## config.mk

```make
export PLATFORM = asap7
export DESIGN_NAME = div_clk_prog
export DESIGN_NICKNAME = d
export VERILOG_FILES = /design/src/rtl/div_clk_prog.sv
export SDC_FILE = /design/constraint.sdc
export NUM_CORES = 1
export LEC_CHECK = 0
export BUFFER_PORTS_ARGS = -buffer_cell BUFx2_ASAP7_75t_R
export CORE_MARGIN = 1
export CORE_UTILIZATION = 30
export CORNER = TC
export CTS_CLUSTER_SIZE = 28
export DETAILED_ROUTE_END_ITERATION = 16
export PLACE_DENSITY = 0.5
export SYNTH_ARGS = -nofsm -noshare
export SYNTH_HDL_FRONTEND = slang
export SYNTH_SLANG_ARGS = --single-unit
```

## constraint.sdc

```tcl
# times in ps, capacitances in fF
create_clock -name clk32M768 -period 960 [get_ports clk32M768]
set_input_delay 96 -clock clk32M768 [delete_from_list [all_inputs] [get_ports clk32M768]]
set_output_delay 96 -clock clk32M768 [all_outputs]
set_load 5 [all_outputs]
```

## src/rtl/div_clk_prog.sv

```systemverilog
//==============================================================================
// Module : div_clk_prog
// Desc   : Multi-channel programmable clock divider; new divisors take effect
//          only at a period boundary. Define DIV_CLK_PROG_SYNC_EN for sync_in.
// Rev    : 1.0
//==============================================================================
`default_nettype none

module div_clk_prog #(
  parameter int NCH       = 4,
  parameter int CW        = 16,
  parameter int DIV_INIT  = 2,
  localparam int CHW      = (NCH > 1) ? $clog2(NCH) : 1
) (
  input  logic           clk32M768,
  input  logic           rst,
  input  logic           cfg_valid,
  output logic           cfg_ready,
  input  logic [CHW-1:0] cfg_ch,
  input  logic [CW-1:0]  cfg_div,
`ifdef DIV_CLK_PROG_SYNC_EN
  input  logic           sync_in,
`endif
  output logic [NCH-1:0] clk_out,
  output logic [NCH-1:0] tick
);

  localparam logic [CW-1:0] c_one   = CW'(1);
  localparam logic [CW:0]   c_one_w = (CW + 1)'(1);

  logic [NCH-1:0] w_pend;
  logic           w_sync;

`ifdef DIV_CLK_PROG_SYNC_EN
  assign w_sync = sync_in;
`else
  assign w_sync = 1'b0;
`endif

  // Channels beyond NCH never match, so ready stays 1 and the write is dropped.
  always_comb begin
    cfg_ready = 1'b1;
    for (int i = 0; i < NCH; i++) begin
      if (cfg_ch == i[CHW-1:0]) cfg_ready = ~w_pend[i];
    end
  end

  for (genvar gi = 0; gi < NCH; gi++) begin : g_ch
    localparam logic [CHW-1:0] c_idx = CHW'(gi);

    logic [CW-1:0] r_cnt, r_div, r_shd;
    logic          r_pend, r_clk, r_tick;
    logic [CW-1:0] w_d, w_p, w_cnt_nx;
    logic [CW:0]   w_half;
    logic          w_wrap, w_acc;

    assign w_acc     = cfg_valid && cfg_ready && (cfg_ch == c_idx);
    assign w_pend[gi] = r_pend;
    assign clk_out[gi] = r_clk;
    assign tick[gi]    = r_tick;

    // r_cnt is the position presented on the next edge; sync restarts at 0.
    always_comb begin
      w_d = r_div;
      w_p = r_cnt;
      if (w_sync) begin
        w_d = r_pend ? r_shd : r_div;
        w_p = '0;
      end
      w_half   = ({1'b0, w_d} + c_one_w) >> 1;
      w_wrap   = (w_d <= c_one) || (w_p == w_d - c_one);
      w_cnt_nx = w_wrap ? '0 : w_p + c_one;
    end

    always_ff @(posedge clk32M768 or posedge rst) begin
      if (rst) begin
        r_cnt  <= '0;
        r_div  <= CW'(DIV_INIT);
        r_shd  <= '0;
        r_pend <= 1'b0;
        r_clk  <= 1'b0;
        r_tick <= 1'b0;
      end else begin
        r_clk  <= ({1'b0, w_p} < w_half);
        r_tick <= (w_p == '0) && (w_d != '0);
        r_cnt  <= w_cnt_nx;
        if (w_sync) begin
          r_div  <= w_d;
          r_pend <= 1'b0;
        end else if (r_pend && w_wrap) begin
          r_div  <= r_shd;
          r_pend <= 1'b0;
        end
        // Acceptance needs pend=0, so it never collides with an apply.
        if (w_acc) begin
          r_shd  <= cfg_div;
          r_pend <= 1'b1;
        end
      end
    end
  end : g_ch

endmodule

`default_nettype wire

```

; After elaboration in Yosys (flattened, before gate mapping)
; Cells that the tools add are included.
[classes]
mux = 16
n_bitwise = 4
n_lt_le_gt_ge = 8
n_reduce_logical = 30
n_addsub = 12
n_eq_ne = 7
[ops]
columns = cell, n
row1 = "16-bit by 1-bit adder with 17-bit output, second input constant", 4
row2 = "16-bit by 1-bit adder with 16-bit output, second input constant", 4
row3 = 16-bit equality test, 4
row4 = "16-bit by 1-bit less-or-equal comparator with 1-bit output, second input constant", 4
row5 = 16-bit logical NOT, 4
row6 = 16-bit < comparator, 4
row7 = 16-bit two-way mux, 4
row8 = 16-bit nonzero test, 4
row9 = "16-bit by 1-bit subtractor with 16-bit output, second input constant", 4
row10 = 1-bit logical AND, 13
row11 = 1-bit two-way mux, 12
row12 = 2-bit nonzero test, 4
row13 = "2-bit equality test, second input constant", 2
row14 = 1-bit logical OR, 4
row15 = 1-bit inverter, 4
row16 = "2-bit by 1-bit equality test with 1-bit output, second input constant", 1
row17 = 2-bit logical NOT, 1
[word_totals]
out_inout_bits = 9
regBits = 204
in_bits = 21

; Longest topological paths before layout
; Gate-level depths: netlist of the first run.
[logic_depth]
depth_word = 8
depth_mapped = 11
depth_no_buf = 8

; Worst setup path after synthesis of the first run
; OpenSTA, ideal clock, no wires.
[synth_timing]
kind = reg2reg
startpoint = register g_ch[3].r_div[3]
endpoint = register g_ch[3].r_div[10]
stages_incl_launch_ff = 11
synth_period_minus_slack_ps = 427.3
arrival_time_ps = 402.3
setup_time_ps = 25.0
n_path_buf = 2
path_slack_ps = 532.7
required_ps = 935.0
path_cell_list = DFFASRHQNx1 -> BUFx2 -> AND4x1 -> AND5x1 -> XNOR2x2 -> OR4x1 -> OR4x1 -> OA31x2 -> BUFx2 -> OA21x2 -> AOI21x1
[synth_via]
elab_chain_len = 4
word_cells_on_any_way = 5
[synth_lines]
columns = item, line_no
row1 = "start, declared", 51  ; logic [CW-1:0] r_cnt, r_div, r_shd;
row2 = "start signal, assigned", 78  ; r_div <= CW'(DIV_INIT);
row3 = "start signal, assigned", 88  ; r_div <= w_d;
row4 = "start signal, assigned", 91  ; r_div <= r_shd;
row5 = 16-bit by 1-bit subtractor with 16-bit output, 71  ; w_wrap = (w_d <= c_one) || (w_p == w_d - c_one);
row6 = 16-bit equality test, 71
row7 = 1-bit logical OR (*), 71
row8 = 1-bit logical AND (*), 90  ; end else if (r_pend && w_wrap) begin
; Mark *: on every way between the ends. The rest lies on a longest branch, timed or not.
; A chain may end at the register's enable or synchronous reset.

; Final worst setup path of the first run
[layout_timing]
startpoint = register g_ch[1].r_div[2]
endpoint = register g_ch[1].r_cnt[7]
[layout_via]
elab_chain_len = 4
word_cells_on_any_way = 5
[layout_lines]
columns = item, line_no
row1 = "start, declared", 51
row2 = "start signal, assigned", 78
row3 = "start signal, assigned", 88
row4 = "start signal, assigned", 91
row5 = 16-bit by 1-bit subtractor with 16-bit output, 71
row6 = 16-bit equality test, 71
row7 = 1-bit logical OR (*), 71
row8 = 16-bit two-way mux (*), 72  ; w_cnt_nx = w_wrap ? '0 : w_p + c_one;
row9 = named net g_ch[1].w_cnt_nx[7], 53  ; logic [CW-1:0] w_d, w_p, w_cnt_nx;
row10 = "end signal, assigned", 86  ; r_cnt <= w_cnt_nx;
row11 = "end, declared", 51
; Mark *: on every way through the listed nets, which the timed path passes. The rest lies on a longest branch.

==> results.json, run 1 <==
{
  "status": "complete, no violations",
  "rsz0062_at_grt": "no",
  "max_cap_violations": 0,
  "cts_tree": "built",
  "cts-resized-gates": 0,
  "ys.warnings.count": 1,
  "arrival_ps": 592,
  "grt_pass1_wl_um": 7110,
  "hold_violations": 0,
  "avgSynthCellArea_um2": 0.136,
  "antenna_cells": 0,
  "clkTransAtPathRegs_ps": 15,
  "grt_pass1_vias": 13300,
  "yosys.cell_types.count": 49,
  "vias": 14600,
  "synth_seq_cells": 204,
  "grt_max_degree": 106,
  "grtUsageTotal_pct": 6.43,
  "p_per_area_nw_per_um2": 4430,
  "cts_made_buffers": 15,
  "grt_busiest_layer": "M2",
  "startpoint_type": "flop",
  "synth_area_leaders": "DFFASRHQNx1 35%, OA21x2 7.2%, XNOR2x2 5.6%",
  "netlist_area_um2": 218,
  "cts_sinks": 204,
  "setup_slack_ps": 446,
  "worst_pin_slew_ps": 232,
  "power.leakage_uw": 0.179,
  "path_max_fanout": 18,
  "synth_flop_cell": "DFFASRHQNx1",
  "fin_crit_sh_pct": 53.5,
  "io_pins": 30,
  "die_x_um": 29.0,
  "slew_headroom_pct": 27.4,
  "irDropWorstVdd_v": 0.00163,
  "finalSetupTns_ps": 0,
  "seq_area_frac_synth_pct": 35.4,
  "cts_buffer_depth": 3,
  "yosysTopAreaCell": "DFFASRHQNx1",
  "synthArstFlopShare_pct": 100,
  "grt_util_m2_pct": 15.7,
  "hp-class": "in -> async",
  "drt-total-wl_um": 4530,
  "initial_core_util_pct": 30.3,
  "fmax_mhz": 1950,
  "post-route-drc-count": 0,
  "fin_worst_skew_ps": 8.03,
  "layout-drive-gt1-share_pct": 31.7,
  "dr.pass1.iters": 4,
  "drtIter0Drc": 379,
  "use_m4_pct": 1.01,
  "cts-root-buf": "BUFx8",
  "critPathCaptureType": "flop",
  "via_per_inst": 7.47,
  "maxSlewViolCount": 0,
  "insertion_delay_ps": 86,
  "fp.dieH_um": 29.0,
  "ant_nets": 0,
  "final_cell_mix": "204 x DFFASRHQNx1, 204 x TIEHIx1, 153 x OA21x2",
  "core_um2": 720,
  "finalCriticalPeriod_ps": 514,
  "r2r_slack_ps": 446,
  "finalSetupViolations": 0,
  "fp.dieArea_um2": 839,
  "routedWlPerCell_um": 2.31,
  "path_class": "reg -> reg",
  "dp_hpwl_um": 3170,
  "syn_inst": 1601,
  "reg2reg_depth": 8,
  "htreeDepth": 1,
  "r2r-start": "g_ch[1].r_div[2]",
  "r2r-end": "g_ch[1].r_cnt[7]",
  "crit_required_ps": 1038,
  "use_m3_pct": 13.5,
  "postLayoutCoreUtil_pct": 32.0,
  "grt_overflow": 0,
  "ctsHoldBuffers": 0,
  "postCtsSetupBuffers": 0,
  "routabilityCongestion": 0.543,
  "placement.io_buffers": 29,
  "areaGrowthSynthToFinish_pct": 5.73,
  "dp_slack_ps": 451,
  "rows": 99,
  "synth_top_cell_area_share_pct": 35.4,
  "finalNetCount": 1723
}
logic make-up after synthesis:
logic type	synth area share (%)
buf+inv	7.87
simple gates	24.0
other cells	0.0200
flops	35.4
compound gates	22.0
fa+ha+maj	0.601
xor+xnor	10.1
Yosys cell counts, drive strengths merged, types with 45 or more instances:
library cell and number:
DFFASRHQN 204, BUF 156, OA21 153, INV 118, NAND2 114, AND3 110, XNOR2 78, OR3 69
AND2 63, XOR2 59, AND4 55, AO21 55, OA211 50, AOI21 47, OAI21 45
where the power goes:
group          leakage (µW)  internal (µW)  switching (µW)
registers            0.0356            292            93.3
clock network       0.00780            102            98.6
logic                 0.136            236             200
per-layer routing:
metal	wire [µm]	share of wire, %	up-vias
M5	99	2.2	2
M3	2280	50	455
M1	-	-	5554
M6	2	0.044	0
M2	1920	42	8547
M4	222	4.9	59
M7	0	0	-
sequential cells by signal, summed over array words and instances, names as in the netlist:
name	flops
g_ch.r_clk	4
g_ch.r_cnt	64
g_ch.r_div	64
g_ch.r_pend	4
g_ch.r_shd	64
g_ch.r_tick	4
stage by stage:
| stage | cells | hold slack, ps | total power, µW | instance area (µm²) |
|---|---|---|---|---|
| floorplan | 1804 | 58.2 | 799 | 227 |
| global placement | 1931 | 59.2 | 822 | 225 |
| detailed placement | 1933 | 59.3 | 825 | 225 |
| CTS | 1957 | 30.8 | 1030 | 231 |
| global route | 1957 | 29.5 | 1060 | 231 |
| finish | 1957 | 32.2 | 1020 | 231 |
area by class of cell:
class	count	area, µm²
flip-flops and latches	204	77.3
well taps	248	7.23
repair buffers	37	2.99
clock buffers	17	4.52
clock inverters	7	0.875
fillers	3385	489
multi-input cells	1122	124
inverters	118	5.21
tie cells	204	8.92
critical path, cell delays in order (launching register included):
cell and delay (ps):
DFFASRHQNx1 100, AND4x2 64, AND2x4 29, AND4x1 33, XNOR2x2 36, OR3x1 29
OR5x1 102, OA21x2 67, AND2x2 34
worst max path at each step:
stage / startpoint / endpoint
2_1_floorplan: rst / g_ch[0].r_div[1]
3_3_place_gp: g_ch[0].r_div[1] / g_ch[0].r_div[1]
3_5_place_dp: g_ch[0].r_div[1] / g_ch[0].r_div[0]
4_1_cts: g_ch[1].r_div[2] / g_ch[1].r_cnt[7]
5_1_grt: g_ch[1].r_div[2] / g_ch[1].r_cnt[7]
6_report: g_ch[1].r_div[2] / g_ch[1].r_cnt[7]
Note: power is estimated with default switching activity, not from simulation.
==> inputs of run 2 (changes only) <==
Settings changed: PLACE_DENSITY 0.5 to 0.52.
Clock period 960 ps to 440 ps, I/O delays scaled along.
==> results.json, run 2 (synthesis gave the netlist of run 1 again) <==
{
  "dpl-instance-area_um2": 234,
  "via_per_inst": 7.20,
  "p_sw_uw": 870,
  "cts_made_buffers": 15,
  "grt_overflow": 0,
  "drt-total-wl_um": 4570,
  "reg_top3": "g_ch.r_cnt: 64 flops, g_ch.r_div: 64 flops, g_ch.r_shd: 64 flops",
  "fp.dieH_um": 29.0,
  "path_max_fanout": 34,
  "insertion_delay_ps": 89,
  "placement.io_buffers": 29,
  "setup_slack_ps": 26.3,
  "finalSetupTns_ps": 0,
  "crit_buf_inv": 1,
  "fp.dieArea_um2": 839,
  "rows": 99,
  "initial_core_util_pct": 30.3,
  "crit_path_frequent_cell": "OA21x2",
  "finalSetupViolations": 0,
  "p_sw_share_pct": 37.7,
  "fin_crit_sh_pct": 94.0,
  "maxSlewViolCount": 0,
  "vias": 14900,
  "worst_pin_slew_ps": 184,
  "p_clk_share_pct": 20.1,
  "die_x_um": 29.0,
  "m2Wirelength_um": 1970,
  "cts-root-buf": "BUFx8",
  "cts_sinks": 204,
  "dp_slack_ps": 31.4,
  "clkTransAtPathRegs_ps": 19,
  "post-route-drc-count": 0,
  "status": "complete, no violations",
  "cts_tree": "built",
  "fin_worst_skew_ps": 11.9,
  "dr_wl_m3_um": 2330,
  "finalNetCount": 1836,
  "path_delay_family": "compound AO/OA/AOI/OAI gates",
  "core_um2": 720,
  "dp_hpwl_um": 3360,
  "postCtsSetupBuffers": 0,
  "path_class": "reg -> reg",
  "cts_buffer_depth": 3,
  "critPathCaptureType": "flop",
  "routabilityCongestion": 0.564,
  "power.leakage_uw": 0.198,
  "crit_chain": "AND4x2, BUFx3, AND4x2, XNOR2x2, OA21x2, OA21x2, OA21x2, AND3x2",
  "max_cap_violations": 0,
  "htreeDepth": 1,
  "grtUsageTotal_pct": 6.51,
  "hold_violations": 0,
  "drtIter0Drc": 339,
  "arrival_ps": 482,
  "combinationalPowerShare_pct": 46.7,
  "p_int_uw": 1440,
  "fmax_mhz": 2420,
  "routedWlPerCell_um": 2.21,
  "irDropWorstVdd_v": 0.00317,
  "crit_required_ps": 508,
  "final_cell_mix": "204 x DFFASRHQNx1, 204 x TIEHIx1, 153 x OA21x2",
  "seqPwrFrac_pct": 33.2,
  "hp-class": "in -> async",
  "p_per_area_nw_per_um2": 9560,
  "final_area_um2": 241,
  "antenna_cells": 0,
  "grt_pass1_wl_um": 7180,
  "finalCriticalPeriod_ps": 414,
  "max_stage_delay_ps": 65,
  "grt_max_degree": 81,
  "cp_slowest_cell": "OA21x2",
  "startpoint_type": "flop",
  "dr.pass1.iters": 4,
  "route.m4.wl_um": 207,
  "slew_headroom_pct": 42.5,
  "grt_pass1_vias": 13700,
  "rsz0062_at_grt": "no",
  "holdWs_ps": 6.15,
  "ant_nets": 0,
  "areaGrowthSynthToFinish_pct": 10.5,
  "io_pins": 30,
  "layout-drive-gt1-share_pct": 35.9
}
[run 2: layout make-up]
class                      count  area, µm²
tap                          248       7.23
inverter                     118       5.22
timing repair buffer         150       12.7
tie                          204       8.92
multi-input combinational   1122        124
clock buffer                  18       4.93
fill                        3436        479
sequential                   204       77.3
clock inverter                 7       1.15
[run 2: layer usage]
layer | vias to the layer above | share of wire (%) | GRT usage, %
M1 | 5782 | - | -
M7 | - | 0 | 0
M6 | 0 | 0 | 0
M5 | 0 | 1.3 | 0.897
M2 | 8648 | 43 | 16.1
M4 | 41 | 4.5 | 0.852
M3 | 441 | 51 | 13.7
[run 2: path summary, 6_finish.rpt]
kind | cells past startpoint | slack (ps) | to | start
min | 3 | 6 | g_ch[3].r_cnt[1] | rst
min reg2reg | 1 | 56 | g_ch[3].r_div[10] | g_ch[3].r_shd[10]
min in group clk32M768 | 3 | 7 | g_ch[2].r_pend | cfg_valid
max | 8 | 26 | g_ch[1].r_cnt[15] | g_ch[1].r_div[1]
max reg2reg | 8 | 26 | g_ch[1].r_cnt[15] | g_ch[1].r_div[1]
max in group asynchronous | 4 | 301 | g_ch[0].r_div[9] | rst
[run 2: repair_timing]
item | CTS | global route
hold buffers | 18 | 0
gates resized for setup | 0 | 0
hold endpoints to repair | 89 | 0
[run 2: power groups by stage]
stage | Sequential, µW | Combinational [µW] | Clock (µW)
finish | 765 | 1080 | 465
global route | 776 | 1130 | 490
CTS | 768 | 1080 | 473
detailed placement | 776 | 1070 | 0
global placement | 777 | 1070 | 0
floorplan | 733 | 1010 | 0
[run 2: per-stage QoR]
step / utilization [%] / std cells / power (µW)
2_1_floorplan: - / 1804 / 1740
3_3_place_gp: 32.5 / 2028 / 1840
3_5_place_dp: 32.5 / 2028 / 1850
4_1_cts: 33.5 / 2071 / 2320
5_1_grt: 33.5 / 2071 / 2400
6_report: 33.5 / 2071 / 2310
[run 2: worst min-delay path, stage by stage]
cell   delay, ps
BUFx2         15
BUFx2         20
INVx5         49
==> inputs of run 3 (changes only) <==
Settings changed: CTS_BUF_LIST set to BUFx4_ASAP7_75t_R BUFx8_ASAP7_75t_R BUFx16f_ASAP7_75t_R, RECOVER_POWER set to 50, SETUP_SLACK_MARGIN set to 5.0.
==> results.json, run 3 (synthesis gave the netlist of run 1 again) <==
{
  "r2r_slack_ps": 20,
  "maxSlewViolCount": 87,
  "whs_path_depth": 3,
  "placement.io_buffers": 29,
  "hold_violations": 0,
  "ant_nets": 0,
  "drtIter0Drc": 374,
  "irDropWorstVdd_v": 0.00314,
  "cts_sinks": 204,
  "antenna_cells": 0,
  "fp.dieArea_um2": 839,
  "fin_worst_skew_ps": 8.88,
  "postCtsSetupBuffers": 0,
  "cts_tree": "built",
  "status": "finished with violations",
  "fin_crit_sh_pct": 95.6,
  "core_um2": 720,
  "crit_required_ps": 518,
  "critPathCaptureType": "flop",
  "finalCriticalPeriod_ps": 420,
  "totalPowerFinal_uw": 2290,
  "dp_hpwl_um": 3330,
  "finalNetCount": 1840,
  "grt_pass1_vias": 13500,
  "htreeDepth": 1,
  "drt-total-wl_um": 4600,
  "holdPathEnd": "g_ch[2].r_pend",
  "finalSetupTns_ps": 0,
  "reg_top3": "g_ch.r_cnt: 64 flops, g_ch.r_div: 64 flops, g_ch.r_shd: 64 flops",
  "rsz0062_at_grt": "no",
  "fmax_mhz": 2380,
  "layout-drive-gt1-share_pct": 36.1,
  "post-route-drc-count": 0,
  "cts-root-buf": "BUFx8",
  "startpoint_type": "flop",
  "via_per_inst": 7.32,
  "slew_headroom_pct": -28.9,
  "grt_overflow": 0,
  "r2r-end": "g_ch[1].r_cnt[5]",
  "insertion_delay_ps": 87,
  "final_cell_mix": "204 x DFFASRHQNx1, 204 x TIEHIx1, 153 x OA21x2",
  "failed_checks": "slew limit",
  "r2r-start": "g_ch[1].r_div[2]",
  "io_pins": 30,
  "reg2reg_depth": 9,
  "power.leakage_uw": 0.198,
  "vias": 15200,
  "max_cap_violations": 0,
  "cts_made_buffers": 15,
  "grt_pass1_wl_um": 7240,
  "fp.dieH_um": 29.0,
  "p_per_area_nw_per_um2": 9520,
  "path_class": "reg -> reg",
  "hp-class": "in -> reg",
  "grtUsageTotal_pct": 6.54,
  "clkTransAtPathRegs_ps": 17,
  "areaGrowthSynthToFinish_pct": 10.3,
  "grt_max_degree": 87,
  "arrival_ps": 498,
  "cts_buffer_depth": 3,
  "routabilityCongestion": 0.551,
  "rows": 99,
  "routedWlPerCell_um": 2.22,
  "path_max_fanout": 18,
  "initial_core_util_pct": 30.3,
  "worst_pin_slew_ps": 413,
  "die_x_um": 29.0,
  "finalSetupViolations": 0,
  "dr.pass1.iters": 4,
  "min_from": "cfg_valid"
}
==> run 3: cell count changes in the layout (fill, tap and decap cells not counted) <==
cell and delta:
BUFx2 +4, INVx4 +3, BUFx4 +2, BUFx8 -2
INVx2 +2, BUFx10 -1, BUFx3 +1, BUFx6f -1
CKINVDCx5p33 -1, CKINVDCx6p67 -1, INVx3 -1
==> run 3: per-layer routing <==
layer | track usage (%) | wire length (µm) | vias to the layer above | share of wire, %
M1 | - | - | 5791 | -
M2 | 16.4 | 2000 | 8872 | 43
M3 | 13.6 | 2330 | 488 | 51
M4 | 0.750 | 203 | 45 | 4.4
M5 | 0.993 | 71 | 0 | 1.5
M6 | 0 | 0 | 0 | 0
M7 | 0 | 0 | - | 0
==> run 3: report_power, final <==
group	internal (µW)	switching, µW	total [µW]	leakage [µW]
clock network	229	220	449	0.00809
registers	636	129	766	0.0356
logic	559	519	1080	0.154
==> run 3: timing repair <==
item                                   4_1_cts  5_1_grt
gates resized for setup                      0        0
endpoints found under the hold margin       67        0
hold buffers                                18        0
==> run 3: cell type report <==
type | instances | area (µm²)
fillers | 3485 | 480
multi-input cells | 1122 | 124
flip-flops and latches | 204 | 77.3
repair buffers | 154 | 13.0
tie cells | 204 | 8.92
well taps | 248 | 7.23
inverters | 118 | 5.18
clock buffers | 17 | 4.58
clock inverters | 9 | 0.831
==> run 3: critical path, stage by stage, from the launching register on <==
cell,delay [ps]
DFFASRHQNx1,60
AND4x2,52
AND2x4,29
AND4x1,33
XNOR2x2,36
OR3x1,29
OR5x1,47
BUFx3,35
OA21x2,51
AND2x2,33
==> run 3: per-stage QoR <==
| stage | hold slack (ps) | utilization (%) | worst slack [ps] | instance area [µm²] | instances |
|---|---|---|---|---|---|
| 6_report | 6.64 | 33.4 | 19.5 | 241 | 2076 |
| 5_1_grt | 2.95 | 33.4 | 9.24 | 241 | 2076 |
| 4_1_cts | 2.94 | 33.5 | 19.6 | 241 | 2076 |
| 3_5_place_dp | 59.8 | 32.5 | 25.4 | 234 | 2032 |
| 3_3_place_gp | 59.5 | 32.5 | 22.4 | 234 | 2032 |
| 2_1_floorplan | 54.7 | - | 12.7 | 227 | 1804 |
==> run 3: how the worst max path moves through the flow <==
stage / slack, ps / to / start / cells after the start
final: 20 / g_ch[1].r_cnt[5] / g_ch[1].r_div[2] / 9
after global routing: 9 / g_ch[1].r_clk / g_ch[1].r_div[2] / 9
after CTS: 20 / g_ch[1].r_clk / g_ch[1].r_div[2] / 9
after detailed placement: 25 / g_ch[3].r_cnt[5] / g_ch[3].r_div[5] / 8
after global placement: 22 / g_ch[1].r_cnt[1] / g_ch[1].r_div[1] / 9
after floorplan: 13 / g_ch[3].r_div[10] / g_ch[3].r_div[3] / 10
